`config.mk`:
```
export PLATFORM = ihp-sg13g2
export DESIGN_NAME = eval_schedule_ctrl_flat
export DESIGN_NICKNAME = d
export VERILOG_FILES = /design/src/rtl/eval_schedule_ctrl_if.sv /design/src/rtl/eval_schedule_ctrl.sv /design/src/flat_wrapper.sv
export SDC_FILE = /design/constraint.sdc
export NUM_CORES = 1
export LEC_CHECK = 0
export BUFFER_PORTS_ARGS = -buffer_cell sg13g2_buf_2
export CAP_MARGIN = 20
export CORE_ASPECT_RATIO = 1.25
export CORE_MARGIN = 22
export CORE_UTILIZATION = 35
export CTS_CLUSTER_SIZE = 8
export DETAILED_ROUTE_END_ITERATION = 8
export HOLD_SLACK_MARGIN = 0.02
export PLACE_DENSITY = 0.57
export SYNTH_ARGS = -nofsm -noshare
export SYNTH_HDL_FRONTEND = slang
export SYNTH_SLANG_ARGS = --single-unit
```
`constraint.sdc`:
```
create_clock -name clk -period 1.55 [get_ports clk]
set_input_delay 0 -clock clk [delete_from_list [all_inputs] [get_ports clk]]
set_output_delay 0 -clock clk [all_outputs]
set_load 0.005 [all_outputs]
```
`src/rtl/eval_schedule_ctrl_if.sv`:
```
// Queue-side and evaluation-side signals of the evaluation schedule controller.
// The master modport is the controller's view; slave is the queue/datapath view.
interface eval_schedule_ctrl_if #(
  parameter int NUM_IN  = 1,
  parameter int NUM_OUT = 10,
  parameter int TS_W    = 64
);
  logic               q_pop_valid;
  logic [NUM_IN-1:0]  q_event_mask;
  logic [TS_W-1:0]    q_event_ts;
  logic               q_pop;
  logic [NUM_IN-1:0]  enable_in;
  logic [NUM_OUT-1:0] enable_out;
  logic [TS_W-1:0]    eval_ts;
  logic               busy;
  logic               deadline_miss;

  modport master (
    input  q_pop_valid, q_event_mask, q_event_ts,
    output q_pop, enable_in, enable_out, eval_ts, busy, deadline_miss
  );

  modport slave (
    output q_pop_valid, q_event_mask, q_event_ts,
    input  q_pop, enable_in, enable_out, eval_ts, busy, deadline_miss
  );
endinterface

```
`src/rtl/eval_schedule_ctrl.sv`:
```
// Sequences one evaluation (event or periodic tick) at a time through LOAD and the output layers.
// Optional macro SKIP_EMPTY_LAYERS_EN: layers without any active output are skipped.
module eval_schedule_ctrl #(
  parameter int NUM_IN        = 1,
  parameter int NUM_OUT       = 10,
  parameter int NUM_LAYERS    = 3,
  parameter int LAYER_W       = 2,
  parameter int TS_W          = 64,
  parameter int PERIOD_CYCLES = 500,
  parameter logic [NUM_OUT*LAYER_W-1:0] OUT_LAYER    = {{2{2'd3}}, {4{2'd2}}, {4{2'd1}}},
  parameter logic [NUM_OUT*NUM_IN-1:0]  OUT_TRIG     = 10'h0FF,
  parameter logic [NUM_OUT-1:0]         OUT_PERIODIC = 10'h300
) (
  input logic clk,
  input logic rst,
  input logic en,
  eval_schedule_ctrl_if.master bus
);

  localparam int TICK_W = $clog2(PERIOD_CYCLES);

  typedef enum logic [1:0] {
    S_IDLE,
    S_LOAD,
    S_EVAL
  } state_t;

  state_t              state, state_nxt;
  logic [LAYER_W-1:0]  layer, layer_nxt;
  logic [NUM_OUT-1:0]  active, event_active;
  logic [NUM_IN-1:0]   mask_r;
  logic                is_tick;
  logic [TS_W-1:0]     time_cnt, tick_ts, eval_ts;
  logic [TICK_W-1:0]   tick_cnt;
  logic                tick_pending, tick_wrap, deadline_miss;
  logic                start_tick, start_event;
  logic                q_pop;
  logic [NUM_IN-1:0]   enable_in;
  logic [NUM_OUT-1:0]  enable_out;

  function automatic logic [NUM_OUT-1:0] layer_mask(input logic [LAYER_W-1:0] l);
    logic [NUM_OUT-1:0] m;
    m = '0;
    for (int j = 0; j < NUM_OUT; j++)
      m[j] = (OUT_LAYER[j*LAYER_W +: LAYER_W] == l);
    return m;
  endfunction

`ifdef SKIP_EMPTY_LAYERS_EN
  // Lowest layer above 'from' that owns an active output; 0 means none left.
  function automatic logic [LAYER_W-1:0] next_active(input logic [LAYER_W-1:0] from,
                                                     input logic [NUM_OUT-1:0] act);
    logic [LAYER_W-1:0] res;
    res = '0;
    for (int l = NUM_LAYERS; l >= 1; l--)
      if ((LAYER_W'(l) > from) && ((act & layer_mask(LAYER_W'(l))) != '0))
        res = LAYER_W'(l);
    return res;
  endfunction
`endif

  always_comb begin
    event_active = '0;
    for (int j = 0; j < NUM_OUT; j++)
      event_active[j] = (|(OUT_TRIG[j*NUM_IN +: NUM_IN] & bus.q_event_mask)) & ~OUT_PERIODIC[j];
  end

  assign tick_wrap = (tick_cnt == TICK_W'(PERIOD_CYCLES - 1));

  // A new request may start in IDLE or on the final cycle of the current one, so
  // back-to-back evaluations run without an idle gap.
  always_comb begin
    state_nxt   = state;
    layer_nxt   = layer;
    start_tick  = 1'b0;
    start_event = 1'b0;
    q_pop       = 1'b0;
    enable_in   = '0;
    enable_out  = '0;
    case (state)
      S_IDLE: begin
        state_nxt = S_IDLE;
      end
      S_LOAD: begin
        q_pop     = ~is_tick;
        enable_in = mask_r;
`ifdef SKIP_EMPTY_LAYERS_EN
        layer_nxt = next_active('0, active);
        state_nxt = (layer_nxt == '0) ? S_IDLE : S_EVAL;
`else
        layer_nxt = LAYER_W'(1);
        state_nxt = S_EVAL;
`endif
      end
      S_EVAL: begin
        enable_out = active & layer_mask(layer);
`ifdef SKIP_EMPTY_LAYERS_EN
        layer_nxt = next_active(layer, active);
        state_nxt = (layer_nxt == '0) ? S_IDLE : S_EVAL;
`else
        if (layer == LAYER_W'(NUM_LAYERS)) begin
          layer_nxt = '0;
          state_nxt = S_IDLE;
        end else begin
          layer_nxt = layer + LAYER_W'(1);
        end
`endif
      end
      default: state_nxt = S_IDLE;
    endcase
    if (state_nxt == S_IDLE) begin
      if (tick_pending) begin
        start_tick = 1'b1;
        state_nxt  = S_LOAD;
      end else if (bus.q_pop_valid) begin
        start_event = 1'b1;
        state_nxt   = S_LOAD;
      end
    end
    if (!en) begin
      q_pop      = 1'b0;
      enable_in  = '0;
      enable_out = '0;
    end
  end

  always_ff @(posedge clk or negedge rst) begin
    if (!rst) begin
      state         <= S_IDLE;
      layer         <= '0;
      active        <= '0;
      mask_r        <= '0;
      is_tick       <= 1'b0;
      time_cnt      <= '0;
      tick_ts       <= '0;
      eval_ts       <= '0;
      tick_cnt      <= '0;
      tick_pending  <= 1'b0;
      deadline_miss <= 1'b0;
    end else if (en) begin
      time_cnt <= time_cnt + TS_W'(1);
      tick_cnt <= tick_wrap ? '0 : tick_cnt + TICK_W'(1);
      if (tick_wrap) begin
        tick_pending <= 1'b1;
        tick_ts      <= time_cnt;
        if (tick_pending)
          deadline_miss <= 1'b1;
      end else if (start_tick) begin
        tick_pending <= 1'b0;
      end
      state <= state_nxt;
      layer <= layer_nxt;
      // The tick timestamp is taken before any same-cycle overwrite by a new wrap.
      if (start_tick) begin
        is_tick <= 1'b1;
        active  <= OUT_PERIODIC;
        mask_r  <= '0;
        eval_ts <= tick_ts;
      end else if (start_event) begin
        is_tick <= 1'b0;
        active  <= event_active;
        mask_r  <= bus.q_event_mask;
        eval_ts <= bus.q_event_ts;
      end
    end
  end

  assign bus.q_pop         = q_pop;
  assign bus.enable_in     = enable_in;
  assign bus.enable_out    = enable_out;
  assign bus.eval_ts       = eval_ts;
  assign bus.busy          = (state != S_IDLE);
  assign bus.deadline_miss = deadline_miss;

endmodule

```
`src/flat_wrapper.sv`:
```
// flat-port wrapper written by rule: the top's interface ports become plain ports
module eval_schedule_ctrl_flat 
#(
  parameter int NUM_IN        = 1,
  parameter int NUM_OUT       = 10,
  parameter int NUM_LAYERS    = 3,
  parameter int LAYER_W       = 2,
  parameter int TS_W          = 64,
  parameter int PERIOD_CYCLES = 500,
  parameter logic [NUM_OUT*LAYER_W-1:0] OUT_LAYER    = {{2{2'd3}}, {4{2'd2}}, {4{2'd1}}},
  parameter logic [NUM_OUT*NUM_IN-1:0]  OUT_TRIG     = 10'h0FF,
  parameter logic [NUM_OUT-1:0]         OUT_PERIODIC = 10'h300
)
  (clk, rst, en, bus_q_pop_valid, bus_q_event_mask, bus_q_event_ts, bus_q_pop, bus_enable_in, bus_enable_out, bus_eval_ts, bus_busy, bus_deadline_miss);
  eval_schedule_ctrl_if #(.NUM_IN(NUM_IN), .NUM_OUT(NUM_OUT), .TS_W(TS_W)) bus_i ();
  input logic clk;
  input logic rst;
  input logic en;
  input wire logic [$bits(bus_i.q_pop_valid)-1:0] bus_q_pop_valid;
  input wire logic [$bits(bus_i.q_event_mask)-1:0] bus_q_event_mask;
  input wire logic [$bits(bus_i.q_event_ts)-1:0] bus_q_event_ts;
  output wire logic [$bits(bus_i.q_pop)-1:0] bus_q_pop;
  output wire logic [$bits(bus_i.enable_in)-1:0] bus_enable_in;
  output wire logic [$bits(bus_i.enable_out)-1:0] bus_enable_out;
  output wire logic [$bits(bus_i.eval_ts)-1:0] bus_eval_ts;
  output wire logic [$bits(bus_i.busy)-1:0] bus_busy;
  output wire logic [$bits(bus_i.deadline_miss)-1:0] bus_deadline_miss;
  assign bus_i.q_pop_valid = bus_q_pop_valid;
  assign bus_i.q_event_mask = bus_q_event_mask;
  assign bus_i.q_event_ts = bus_q_event_ts;
  assign bus_q_pop = bus_i.q_pop;
  assign bus_enable_in = bus_i.enable_in;
  assign bus_enable_out = bus_i.enable_out;
  assign bus_eval_ts = bus_i.eval_ts;
  assign bus_busy = bus_i.busy;
  assign bus_deadline_miss = bus_i.deadline_miss;
  eval_schedule_ctrl #(.NUM_IN(NUM_IN), .NUM_OUT(NUM_OUT), .NUM_LAYERS(NUM_LAYERS), .LAYER_W(LAYER_W), .TS_W(TS_W), .PERIOD_CYCLES(PERIOD_CYCLES), .OUT_LAYER(OUT_LAYER), .OUT_TRIG(OUT_TRIG), .OUT_PERIODIC(OUT_PERIODIC)) u_core (.clk(clk), .rst(rst), .en(en), .bus(bus_i));
endmodule
```
==> summary.md, run 1 <==
| Metric | Value |
|---|---|
| Mapped Avg Cell Area | 23.2 sq um |
| Initial antenna violation count | 0 |
| Via density | 5.73 |
| Clock Skew | 0.00809 ns |
| Area delta synth->final | 24.8% |
| Syn nets | 808 |
| CTS tree | done |
| Reg clk slew, reported paths | 0.03 ns |
| Worst setup SP type | flip-flop |
| WS Path Type | reg -> reg |
| Htree depth | 2 |
| First-pass GRT wire length | 47.1 mm |
| Mapped Area | 17100 sq um |
| I/O Buffers | 146 |
| Number of buffers created by CTS | 32 |
| Drt total wl | 30.8 mm |
| Starting density of the core | 0.353 |
| Slew @ Worst Pin | 0.244 ns |
| Largest net degree at the start of global routing | 9 |
| Vert. Die Dim | 291 microns |
| Routed vias | 5998 |
| N_taps | 0 |
| I/O pin count | 147 |
| Routed Metal4 length | 405 microns |
| Maximum vdd drop | 14.0 mV |
| Ys Warns | 1 |
| Num rows | 65 |
| Max-Slew Margin vs Limit | 0.903 |
| Dpl hpwl | 23.4 mm |
| CP required | 1.72 ns |
| Leak | 1860 nW |
| Wire length on Metal2 | 17.9 mm |
| Fin. Hold Viols | 0 |
| Outcome | complete, no violations |
| Tmin final | 1.47 ns |
| CP max FO | 7 |
| Cell variety after synth | 30 |
| CTS max path bufs | 3 |
| Setup crit end kind | flip-flop |
| # fillers | 2795 |
| Routed wl Metal3 | 12.5 mm |
| Die area | 70500 sq um |
| Pre-antenna DRT Iters | 4 |
| Tcrit/Tclk final | 0.950 |
| Ant. Diodes | 0 |
| Max-cap violation count | 0 |
| Die X | 242 microns |
| Seq cells post-synth | 209 |
| RePlAce Congestion | 0.498 |
| PD cells | 736 nW/um^2 |
| WL/cell | 29.4 microns |
| Vias in the first global route | 6582 |
| Slew Viols, Final | 0 |
| Post-synthesis sequential area ratio | 0.597 |
| Drt drc | 0 |
| Synth Instances | 739 |
| Root buffer cell | buf_8 |
| Main flop type after synthesis | dfrbpq_1 |
| Latest clock arrival within the worst-skew pair | 0.30 ns |
| Worst hold path class | in -> reg |
| Layout Utilization | 0.440 |
| Nets | 1115 |
| Tot GR Track Use | 0.0573 |
| Core Region | 48600 sq um |
| Antenna-violating nets left | 0 |
| Worst EP arrival | 1.64 ns |
| Power Total | 15.7 mW |
| CTS sink count | 209 |
| Max-fanout violation count | 0 |
| Final setup vio count | 0 |
| Ratio of cells with drive above 1 in the final layout | 0.205 |
| Grt total ovfl | 0 |
| Post-Place Cells | 937 |
| Fmax | 679 MHz |
| DR iter-0 viols | 190 |
| Non-Filler Instances | 1047 |
==> logic make-up (layout without fill, tap and decap cells) <==
family                    after synthesis  count (layout)  share of synthesized area
DFF                                   209             209                      0.597
muxes                                 180             180                      0.191
and+or+nand+nor                       171             171                     0.0939
buffers and inverters                  78             386                     0.0418
xor gates and xnor gates               71              71                     0.0601
AOI/OAI and AO/OA                      30              30                     0.0162
==> power by group <==
part	internal [mW]	switching, mW
Combinational	1.32	0.806
Sequential	8.72	0.397
Clock	2.94	1.55
==> cells in the mapped netlist, types with 2 or more instances <==
library cell,n,area share
nor2b_1,3,0.0016
nand4_1,25,0.016
nor3_1,16,0.0085
nand2_1,44,0.019
nor2_1,21,0.0089
xnor2_1,50,0.042
inv_1,23,0.0073
buf_4,13,0.011
and3_1,6,0.0044
nor4_1,4,0.0025
a21oi_1,8,0.0042
nand3_1,25,0.013
buf_1,20,0.0085
xor2_1,21,0.018
o21ai_1,20,0.011
nor4_2,4,0.0051
dfrbpq_1,209,0.60
buf_8,4,0.0055
and4_1,7,0.0059
nand2b_1,2,0.0011
mux2_1,179,0.19
and2_1,10,0.0053
buf_2,18,0.0095
==> final timing paths <==
check	startpoint	end	slack [ns]	cells past startpoint
setup / recovery	u_core.time_cnt[2]	u_core.time_cnt[56]	0.08	8
hold / removal	bus_q_event_mask	u_core.active[7]	0.25	4
setup reg to reg	u_core.time_cnt[2]	u_core.time_cnt[56]	0.08	8
hold reg to reg	u_core.tick_cnt[1]	u_core.tick_cnt[1]	0.28	1
max in group asynchronous	rst	u_core.bus.eval_ts[56]	0.62	5
min in group asynchronous	rst	u_core.tick_ts[33]	0.35	2
==> registers in the layout, summed over array words and instances (netlist names) <==
name / cells
u_core.active: 2
u_core.bus.deadline_miss: 1
u_core.bus.eval_ts: 64
u_core.layer: 2
u_core.state: 2
u_core.tick_cnt: 9
u_core.tick_pending: 1
u_core.tick_ts: 64
u_core.time_cnt: 64
==> layout by cell type (no fill, tap or decap), types with 14 or more instances in the layout <==
| master | Yosys | routed |
|---|---|---|
| dfrbpq_1 | 209 | 209 |
| mux2_1 | 179 | 179 |
| buf_2 | 18 | 163 |
| buf_1 | 20 | 90 |
| dlygate4sd3_1 | 0 | 68 |
| xnor2_1 | 50 | 50 |
| nand2_1 | 44 | 44 |
| buf_16 | 0 | 29 |
| nand3_1 | 25 | 25 |
| nand4_1 | 25 | 25 |
| inv_1 | 23 | 24 |
| nor2_1 | 21 | 21 |
| xor2_1 | 21 | 21 |
| o21ai_1 | 20 | 20 |
| nor3_1 | 16 | 14 |
==> what timing repair did <==
item | CTS | global route
hold endpoints to repair | 70 | 0
setup endpoints to repair | 2 | 31
setup buffers | 0 | 7
pin swaps | 1 | 5
hold buffers | 68 | 0
resized for setup | 0 | 5
==> metal layers <==
metal,GRT usage,up-vias,share of wire
Metal5,0,-,0
Metal4,0,0,0.013
Metal3,0.0850,42,0.41
Metal2,0.151,2616,0.58
Metal1,-,3340,-
==> critical path: stages (launching register included) <==
cell and delay [ns]:
dfrbpq_1 0.20, nand4_1 0.17, buf_1 0.15, nor4_2 0.14, buf_2 0.13, nand4_1 0.11, buf_1 0.17, nor3_1 0.14
xor2_1 0.12
==> stage by stage <==
stage | cell area [sq um] | hold slack [ns] | setup WS (ns) | TNS, ns
final | 21400 | 0.252 | 0.0774 | 0
after global routing | 21400 | 0.237 | -0.0143 | -0.0407
after CTS | 21300 | 0.243 | 0.00863 | 0
after detailed placement | 18800 | 0.182 | 0.0269 | 0
after global placement | 18800 | 0.176 | 0.0263 | 0
after floorplan | 17100 | 0.0970 | 0.251 | 0
==> area by class of cell <==
cell class,count,area [sq um],share of cell area
Sequential cell,209,10200,0.479
Multi-Input combinational cell,452,6200,0.290
Timing Repair Buffer,328,3380,0.158
Clock buffer,34,1430,0.0670
Inverter,23,125,0.00585
Clock inverter,1,5.44,0.000255
No activity file was read; power rests on OpenSTA's default activity.
==> run 2, diff against run 1 <==
--- a/config.mk
+++ b/config.mk
@@ -5,6 +5,7 @@
 export SDC_FILE = /design/constraint.sdc
 export NUM_CORES = 1
 export LEC_CHECK = 0
+export ABC_CLOCK_PERIOD_IN_PS = 1550
 export BUFFER_PORTS_ARGS = -buffer_cell sg13g2_buf_2
 export CAP_MARGIN = 20
 export CORE_ASPECT_RATIO = 1.25
@@ -13,7 +14,6 @@
 export CTS_CLUSTER_SIZE = 8
 export DETAILED_ROUTE_END_ITERATION = 8
 export HOLD_SLACK_MARGIN = 0.02
-export PLACE_DENSITY = 0.57
 export SYNTH_ARGS = -nofsm -noshare
 export SYNTH_HDL_FRONTEND = slang
 export SYNTH_SLANG_ARGS = --single-unit
==> run 2 against run 1 <==
Effect of this change: cell area grew 0.28%; critical path depth down 1; worst setup slack gained 0.015 ns; clock-buffer cell count unchanged; routed wire length is 1.1% higher; sequential cell count is the same; clock power fell by 0.9%; maximum frequency increased by 1.0%; die area is the same; via count rose by 1.6%; non-clock buffer count is 10 lower; largest cell class unchanged.
==> summary.md, run 2 (synthesized netlist as in run 1, its figures left out) <==
| Metric | Value |
|---|---|
| Fmax | 686 MHz (+1.0%) |
| Tcrit/Tclk final | 0.941 (-0.00939) |
| Via density | 5.88 (+2.6%) |
| Area delta synth->final | 25.1% |
| Seq. cell area | 10200 sq um (unchanged) |
| # fillers | 2734 (-2.2%) |
| CP bufs+invs | 2 (-1) |
| Clock Skew | 0.0110 ns (+0.00290 ns) |
| WL/cell | 30.0 microns (+2.0%) |
| Final setup vio count | 0 (unchanged) |
| Vert. Die Dim | 291 microns (unchanged) |
| Most frequent cells in the layout | dfrbpq_1, mux2_1, buf_2 |
| Fin. Hold Viols | 0 (unchanged) |
| Die X | 242 microns (unchanged) |
| Outcome | complete, no violations |
| Max-cap violation count | 0 (unchanged) |
| Num rows | 65 (unchanged) |
| Ratio of cells with drive above 1 in the final layout | 0.223 (+0.0174) |
| Dpl ws | 0.0351 ns (+0.00822 ns) |
| I/O pin count | 147 (unchanged) |
| Worst setup SP type | flip-flop |
| Critical path cell sequence | nand4_1, nor4_1, nand4_1, buf_4, buf_1, nor2_1, xnor2_1 |
| Worst EP arrival | 1.62 ns (-0.02 ns) |
| Layout Utilization | 0.441 (+0.00123) |
| Tot GR Track Use | 0.0574 (+0.0000682) |
| Initial antenna violation count | 0 (unchanged) |
| Nets | 1105 (-0.90%) |
| Setup TNS | 0 ns (unchanged) |
| Post-Place Cells | 930 (-0.75%) |
| Power Total | 15.8 mW (+0.16%) |
| Worst reg2reg endpoint | u_core.time_cnt[41] |
| Reg2reg path depth | 7 (-1) |
| Die area | 70500 sq um (unchanged) |
| Root buffer cell | buf_8 |
| Vias in the first global route | 6574 (-0.12%) |
| Core Region | 48600 sq um (unchanged) |
| Area post-placement | 18800 sq um (+0.42%) |
| Dpl hpwl | 23.9 mm (+2.2%) |
| Non-Filler Instances | 1037 (-0.96%) |
| Drt drc | 0 (unchanged) |
| Worst hold path class | in -> async |
| CP dominant cell by count | nand4_1 |
| Slew Viols, Final | 0 (unchanged) |
| Grt total ovfl | 0 (unchanged) |
| Max-fanout violation count | 0 (unchanged) |
| Post-route cell area | 21400 sq um (+0.28%) |
| Setup crit end kind | flip-flop |
| CP max FO | 4 (-3) |
| Worst setup margin | 0.0920 ns (+0.0146 ns) |
| Biggest regs | u_core.bus.eval_ts x64, u_core.tick_ts x64, u_core.time_cnt x64 |
| Htree depth | 2 (unchanged) |
| Worst setup path start | u_core.time_cnt[31] |
| Tmin final | 1.46 ns (-0.0146 ns) |
| Worst r2r src | u_core.time_cnt[31] |
| First-pass GRT wire length | 47.0 mm (about the same) |
| Largest net degree at the start of global routing | 9 (unchanged) |
| CP required | 1.71 ns (about the same) |
| Number of buffers created by CTS | 32 (unchanged) |
| CP delay by family, top | simple AND/OR/NAND/NOR gates |
| RePlAce Congestion | 0.504 (+1.2%) |
| Pre-antenna DRT Iters | 4 (unchanged) |
| DR iter-0 viols | 222 (+17%) |
| CTS max path bufs | 3 (unchanged) |
| I/O Buffers | 146 (unchanged) |
| Flop2flop setup slack | 0.09 ns (about the same) |
| Starting density of the core | 0.353 (unchanged) |
| Multi-input gate area | 6200 sq um (about the same) |
| Antenna-violating nets left | 0 (unchanged) |
| Routed vias | 6093 (+1.6%) |
| CTS sink count | 209 (unchanged) |
| RSZ-0062 raised after global routing | false |
| PD cells | 735 nW/um^2 (-0.12%) |
| Max stage delay on crit path | 0.28 ns (+0.08 ns) |
| Reg clk slew, reported paths | 0.03 ns (about the same) |
| Ant. Diodes | 0 (unchanged) |
| Maximum vdd drop | 9.79 mV (-30%) |
| Max-Slew Margin vs Limit | 0.889 (-0.0136) |
| CP max-delay cell | nand4_1 |
| CTS tree | done |
| Leak | 1870 nW (+0.48%) |
| Drt total wl | 31.1 mm (+1.1%) |
| Latest clock arrival within the worst-skew pair | 0.30 ns (about the same) |
| Most common cell after layout, fill and taps aside | dfrbpq_1 |
| Final hold slack | 0.0475 ns (-0.205 ns) |
| N_taps | 0 (unchanged) |
| Slew @ Worst Pin | 0.278 ns (+0.0341 ns) |
| WS Path Type | reg -> reg |
-- run 2: cell types whose count changed in the layout (fill, tap and decap cells not counted), sizes merged --
cell         previous run  this run
buf                   294       285
dlygate4sd3            68        67
-- run 2: how the worst max path moves through the flow --
stage	endpoint	depth (start not counted)	slack [ns]
floorplan	u_core.time_cnt[56]	7	0.25
global placement	u_core.bus.eval_ts[41]	7	0.05
detailed placement	u_core.time_cnt[58]	6	0.04
CTS	u_core.time_cnt[58]	6	0.02
global route	u_core.time_cnt[41]	7	0.004
finish	u_core.time_cnt[41]	7	0.09
-- run 2: timing repair --
item,in CTS,in global routing
setup endpoints to repair,0,87
hold buffers,67,0
resized for setup,0,7
setup buffers,0,5
hold endpoints to repair,69,0
-- run 2: routing by layer --
layer	GRT usage	vias up	routed length, microns
Metal2	0.154	2729	18400
Metal4	0.000370	0	292
Metal1	-	3322	-
Metal3	0.0833	42	12400
Metal5	0	-	0
-- run 2: area by class of cell --
class,instances,area share
flip-flops and latches,209,0.477
multi-input cells,452,0.289
repair buffers,318,0.160
clock buffers,34,0.0668
inverters,23,0.00584
clock inverters,1,0.000254
-- run 2: power by group --
part | switching, mW | internal, mW
logic | 0.840 | 1.32
clock network | 1.52 | 2.94
registers | 0.422 | 8.72
total | 2.79 | 13.0
==> run 3, diff against run 2 <==
--- a/config.mk
+++ b/config.mk
@@ -5,7 +5,7 @@
 export SDC_FILE = /design/constraint.sdc
 export NUM_CORES = 1
 export LEC_CHECK = 0
-export ABC_CLOCK_PERIOD_IN_PS = 1550
+export ABC_CLOCK_PERIOD_IN_PS = 1400
 export BUFFER_PORTS_ARGS = -buffer_cell sg13g2_buf_2
 export CAP_MARGIN = 20
 export CORE_ASPECT_RATIO = 1.25
==> constraint.sdc (replaced) <==
create_clock -name clk -period 1.4 [get_ports clk]
set_input_delay 0 -clock clk [delete_from_list [all_inputs] [get_ports clk]]
set_output_delay 0 -clock clk [all_outputs]
set_load 0.005 [all_outputs]
==> run 3 against run 2 <==
Effect of this change: register-to-register slack hardly changed; clock-buffer cell count stayed put; via count is 2.1% higher; global-route usage is 0.18 points higher; worst setup slack worse by 0.0035 ns; first-iteration DRC count is 7.7% lower; maximum frequency is 11% higher; non-clock buffer count is 55 higher; hold slack better by 0.028 ns; highest routed layer unchanged; critical path type unchanged; sequential share of layout area is 0.91 points lower; routed wire length is 2.5% higher.
==> summary.md, run 3 (synthesized netlist as in run 1, its figures left out) <==
| Metric | Value |
|---|---|
| Outcome | complete, no violations |
| Latest clock arrival within the worst-skew pair | 0.30 ns (about the same) |
| Worst setup margin | 0.0885 ns (-0.00349 ns) |
| Worst setup SP type | flip-flop |
| PD cells | 800 nW/um^2 (+8.9%) |
| Vias in the first global route | 6849 (+4.2%) |
| Max-cap violation count | 0 (unchanged) |
| Root buffer cell | buf_8 |
| Setup TNS | 0 ns (unchanged) |
| CP dominant cell by count | buf_4 |
| Most frequent cells in the layout | dfrbpq_1, buf_2, mux2_1 |
| Dpl hpwl | 24.3 mm (+1.6%) |
| Grt Metal3 use | 0.0860 (+0.00272) |
| WL/cell | 29.2 microns (-2.6%) |
| Wire length on Metal2 | 19.1 mm (+3.7%) |
| Most common cell after layout, fill and taps aside | dfrbpq_1 |
| Slew @ Worst Pin | 0.269 ns (-0.00937 ns) |
| Final setup vio count | 0 (unchanged) |
| Tmin final | 1.31 ns (-0.147 ns) |
| CP max-delay cell | nand3_1 |
| Dpl ws | -0.0420 ns (-0.0771 ns) |
| Clock Skew | 0.0108 ns (-0.000142 ns) |
| WS Path Type | reg -> reg |
| Htree depth | 2 (unchanged) |
| Tot GR Track Use | 0.0592 (+0.00179) |
| Pre-antenna DRT Iters | 4 (unchanged) |
| Routed Metal4 length | 57 microns (-80%) |
| Nets | 1160 (+5.0%) |
| Routed wl Metal3 | 12.7 mm (+2.7%) |
| Drt total wl | 31.9 mm (+2.5%) |
| CP required | 1.58 ns (-0.13 ns) |
| Tcrit/Tclk final | 0.937 (-0.00386) |
| Die X | 242 microns (unchanged) |
| Area post-placement | 19000 sq um (+1.0%) |
| Max-Slew Margin vs Limit | 0.893 (+0.00374) |
| Starting density of the core | 0.353 (unchanged) |
| Vert. Die Dim | 291 microns (unchanged) |
| Biggest regs | u_core.bus.eval_ts x64, u_core.tick_ts x64, u_core.time_cnt x64 |
| Worst hold path class | in -> async |
| Post-route cell area | 21900 sq um (+2.0%) |
| Number of buffers created by CTS | 32 (unchanged) |
| Maximum vdd drop | 10.9 mV (+12%) |
| Antenna-violating nets left | 0 (unchanged) |
| Fin. Hold Viols | 0 (unchanged) |
| Ant. Diodes | 0 (unchanged) |
| Ratio of cells with drive above 1 in the final layout | 0.231 (+0.00801) |
| I/O pin count | 147 (unchanged) |
| Via density | 5.70 (-3.0%) |
| Routed vias | 6222 (+2.1%) |
| Setup crit end kind | flip-flop |
| Core Region | 48600 sq um (unchanged) |
| Num rows | 65 (unchanged) |
| Slew Viols, Final | 0 (unchanged) |
| Area delta synth->final | 27.6% |
| Global-route Metal4 utilization | 0 (-0.000370) |
| Worst EP arrival | 1.49 ns (-0.13 ns) |
| Final hold slack | 0.0755 ns (+0.0280 ns) |
| Fmax | 762 MHz (+11%) |
| Reg clk slew, reported paths | 0.03 ns (about the same) |
| Die area | 70500 sq um (unchanged) |
| CTS tree | done |
| Largest net degree at the start of global routing | 9 (unchanged) |
| Drt drc | 0 (unchanged) |
| Grt total ovfl | 0 (unchanged) |
| Leak | 1850 nW (-1.3%) |
| CTS max path bufs | 3 (unchanged) |
| RePlAce Congestion | 0.504 (-0.14%) |
| Critical path cell sequence | nand3_1, nor4_2, buf_4, nand4_1, buf_4, nor3_1, xor2_1 |
| # fillers | 2731 (-0.11%) |
| Initial antenna violation count | 0 (unchanged) |
| Metal2 Usage GRT | 0.159 (+0.00500) |
| CTS sink count | 209 (unchanged) |
| N_taps | 0 (unchanged) |
| First-pass GRT wire length | 48.7 mm (+3.6%) |
| Layout Utilization | 0.450 (+0.00874) |
| GR peak layer | Metal2 |
| CP max FO | 7 (+3) |
| DR iter-0 viols | 205 (-7.7%) |
| Max stage delay on crit path | 0.19 ns (-0.09 ns) |
| I/O Buffers | 146 (unchanged) |
| Max-fanout violation count | 0 (unchanged) |
run 3: cell type report:
type | count | area [sq um] | share of cell area
Clock buffer | 34 | 1430 | 0.0655
Clock inverter | 1 | 5.44 | 0.000249
Inverter | 23 | 125 | 0.00572
Multi-Input combinational cell | 452 | 6280 | 0.287
Sequential cell | 209 | 10200 | 0.468
Timing Repair Buffer | 373 | 3790 | 0.173
run 3: power breakdown:
part	switching, mW	internal [mW]	total, mW
clock network	1.70	3.25	4.95
registers	0.410	9.65	10.1
logic	0.989	1.50	2.49
run 3: stage by stage:
stage,power (mW),instances
after floorplan,11.3,739
after global placement,12.5,969
after detailed placement,12.6,969
after CTS,17.7,1076
after global routing,18.2,1092
final,17.5,1092
run 3: what timing repair did:
item                                    4_1_cts  5_1_grt
setup buffers                                 5       16
hold buffers                                 67        0
pin swaps                                     3       15
gates resized for setup                       5       18
hold endpoints to repair                     68        0
endpoints found under the setup margin       16       97
run 3: worst paths after layout:
path | startpoint | cells after the start | slack (ns) | endpoint
min reg2reg | u_core.time_cnt[63] | 1 | 0.27 | u_core.time_cnt[63]
min in group clk | bus_q_event_mask | 4 | 0.26 | u_core.active[7]
max in group asynchronous | rst | 3 | 0.88 | u_core.bus.eval_ts[35]
max | u_core.time_cnt[19] | 7 | 0.09 | u_core.time_cnt[56]
max reg2reg | u_core.time_cnt[19] | 7 | 0.09 | u_core.time_cnt[56]
min | rst | 2 | 0.08 | u_core.tick_ts[55]
run 3: critical path: cells and delay by family (launching register included):
family	cells	cell delay, ns
buffers and inverters	2	0.28
xor gates and xnor gates	1	0.12
DFF	1	0.18
and+or+nand+nor	4	0.61
run 3: layer usage:
metal,vias up,share of wire
Metal4,0,0.0018
Metal2,2772,0.60
Metal5,-,0
Metal3,22,0.40
Metal1,3428,-
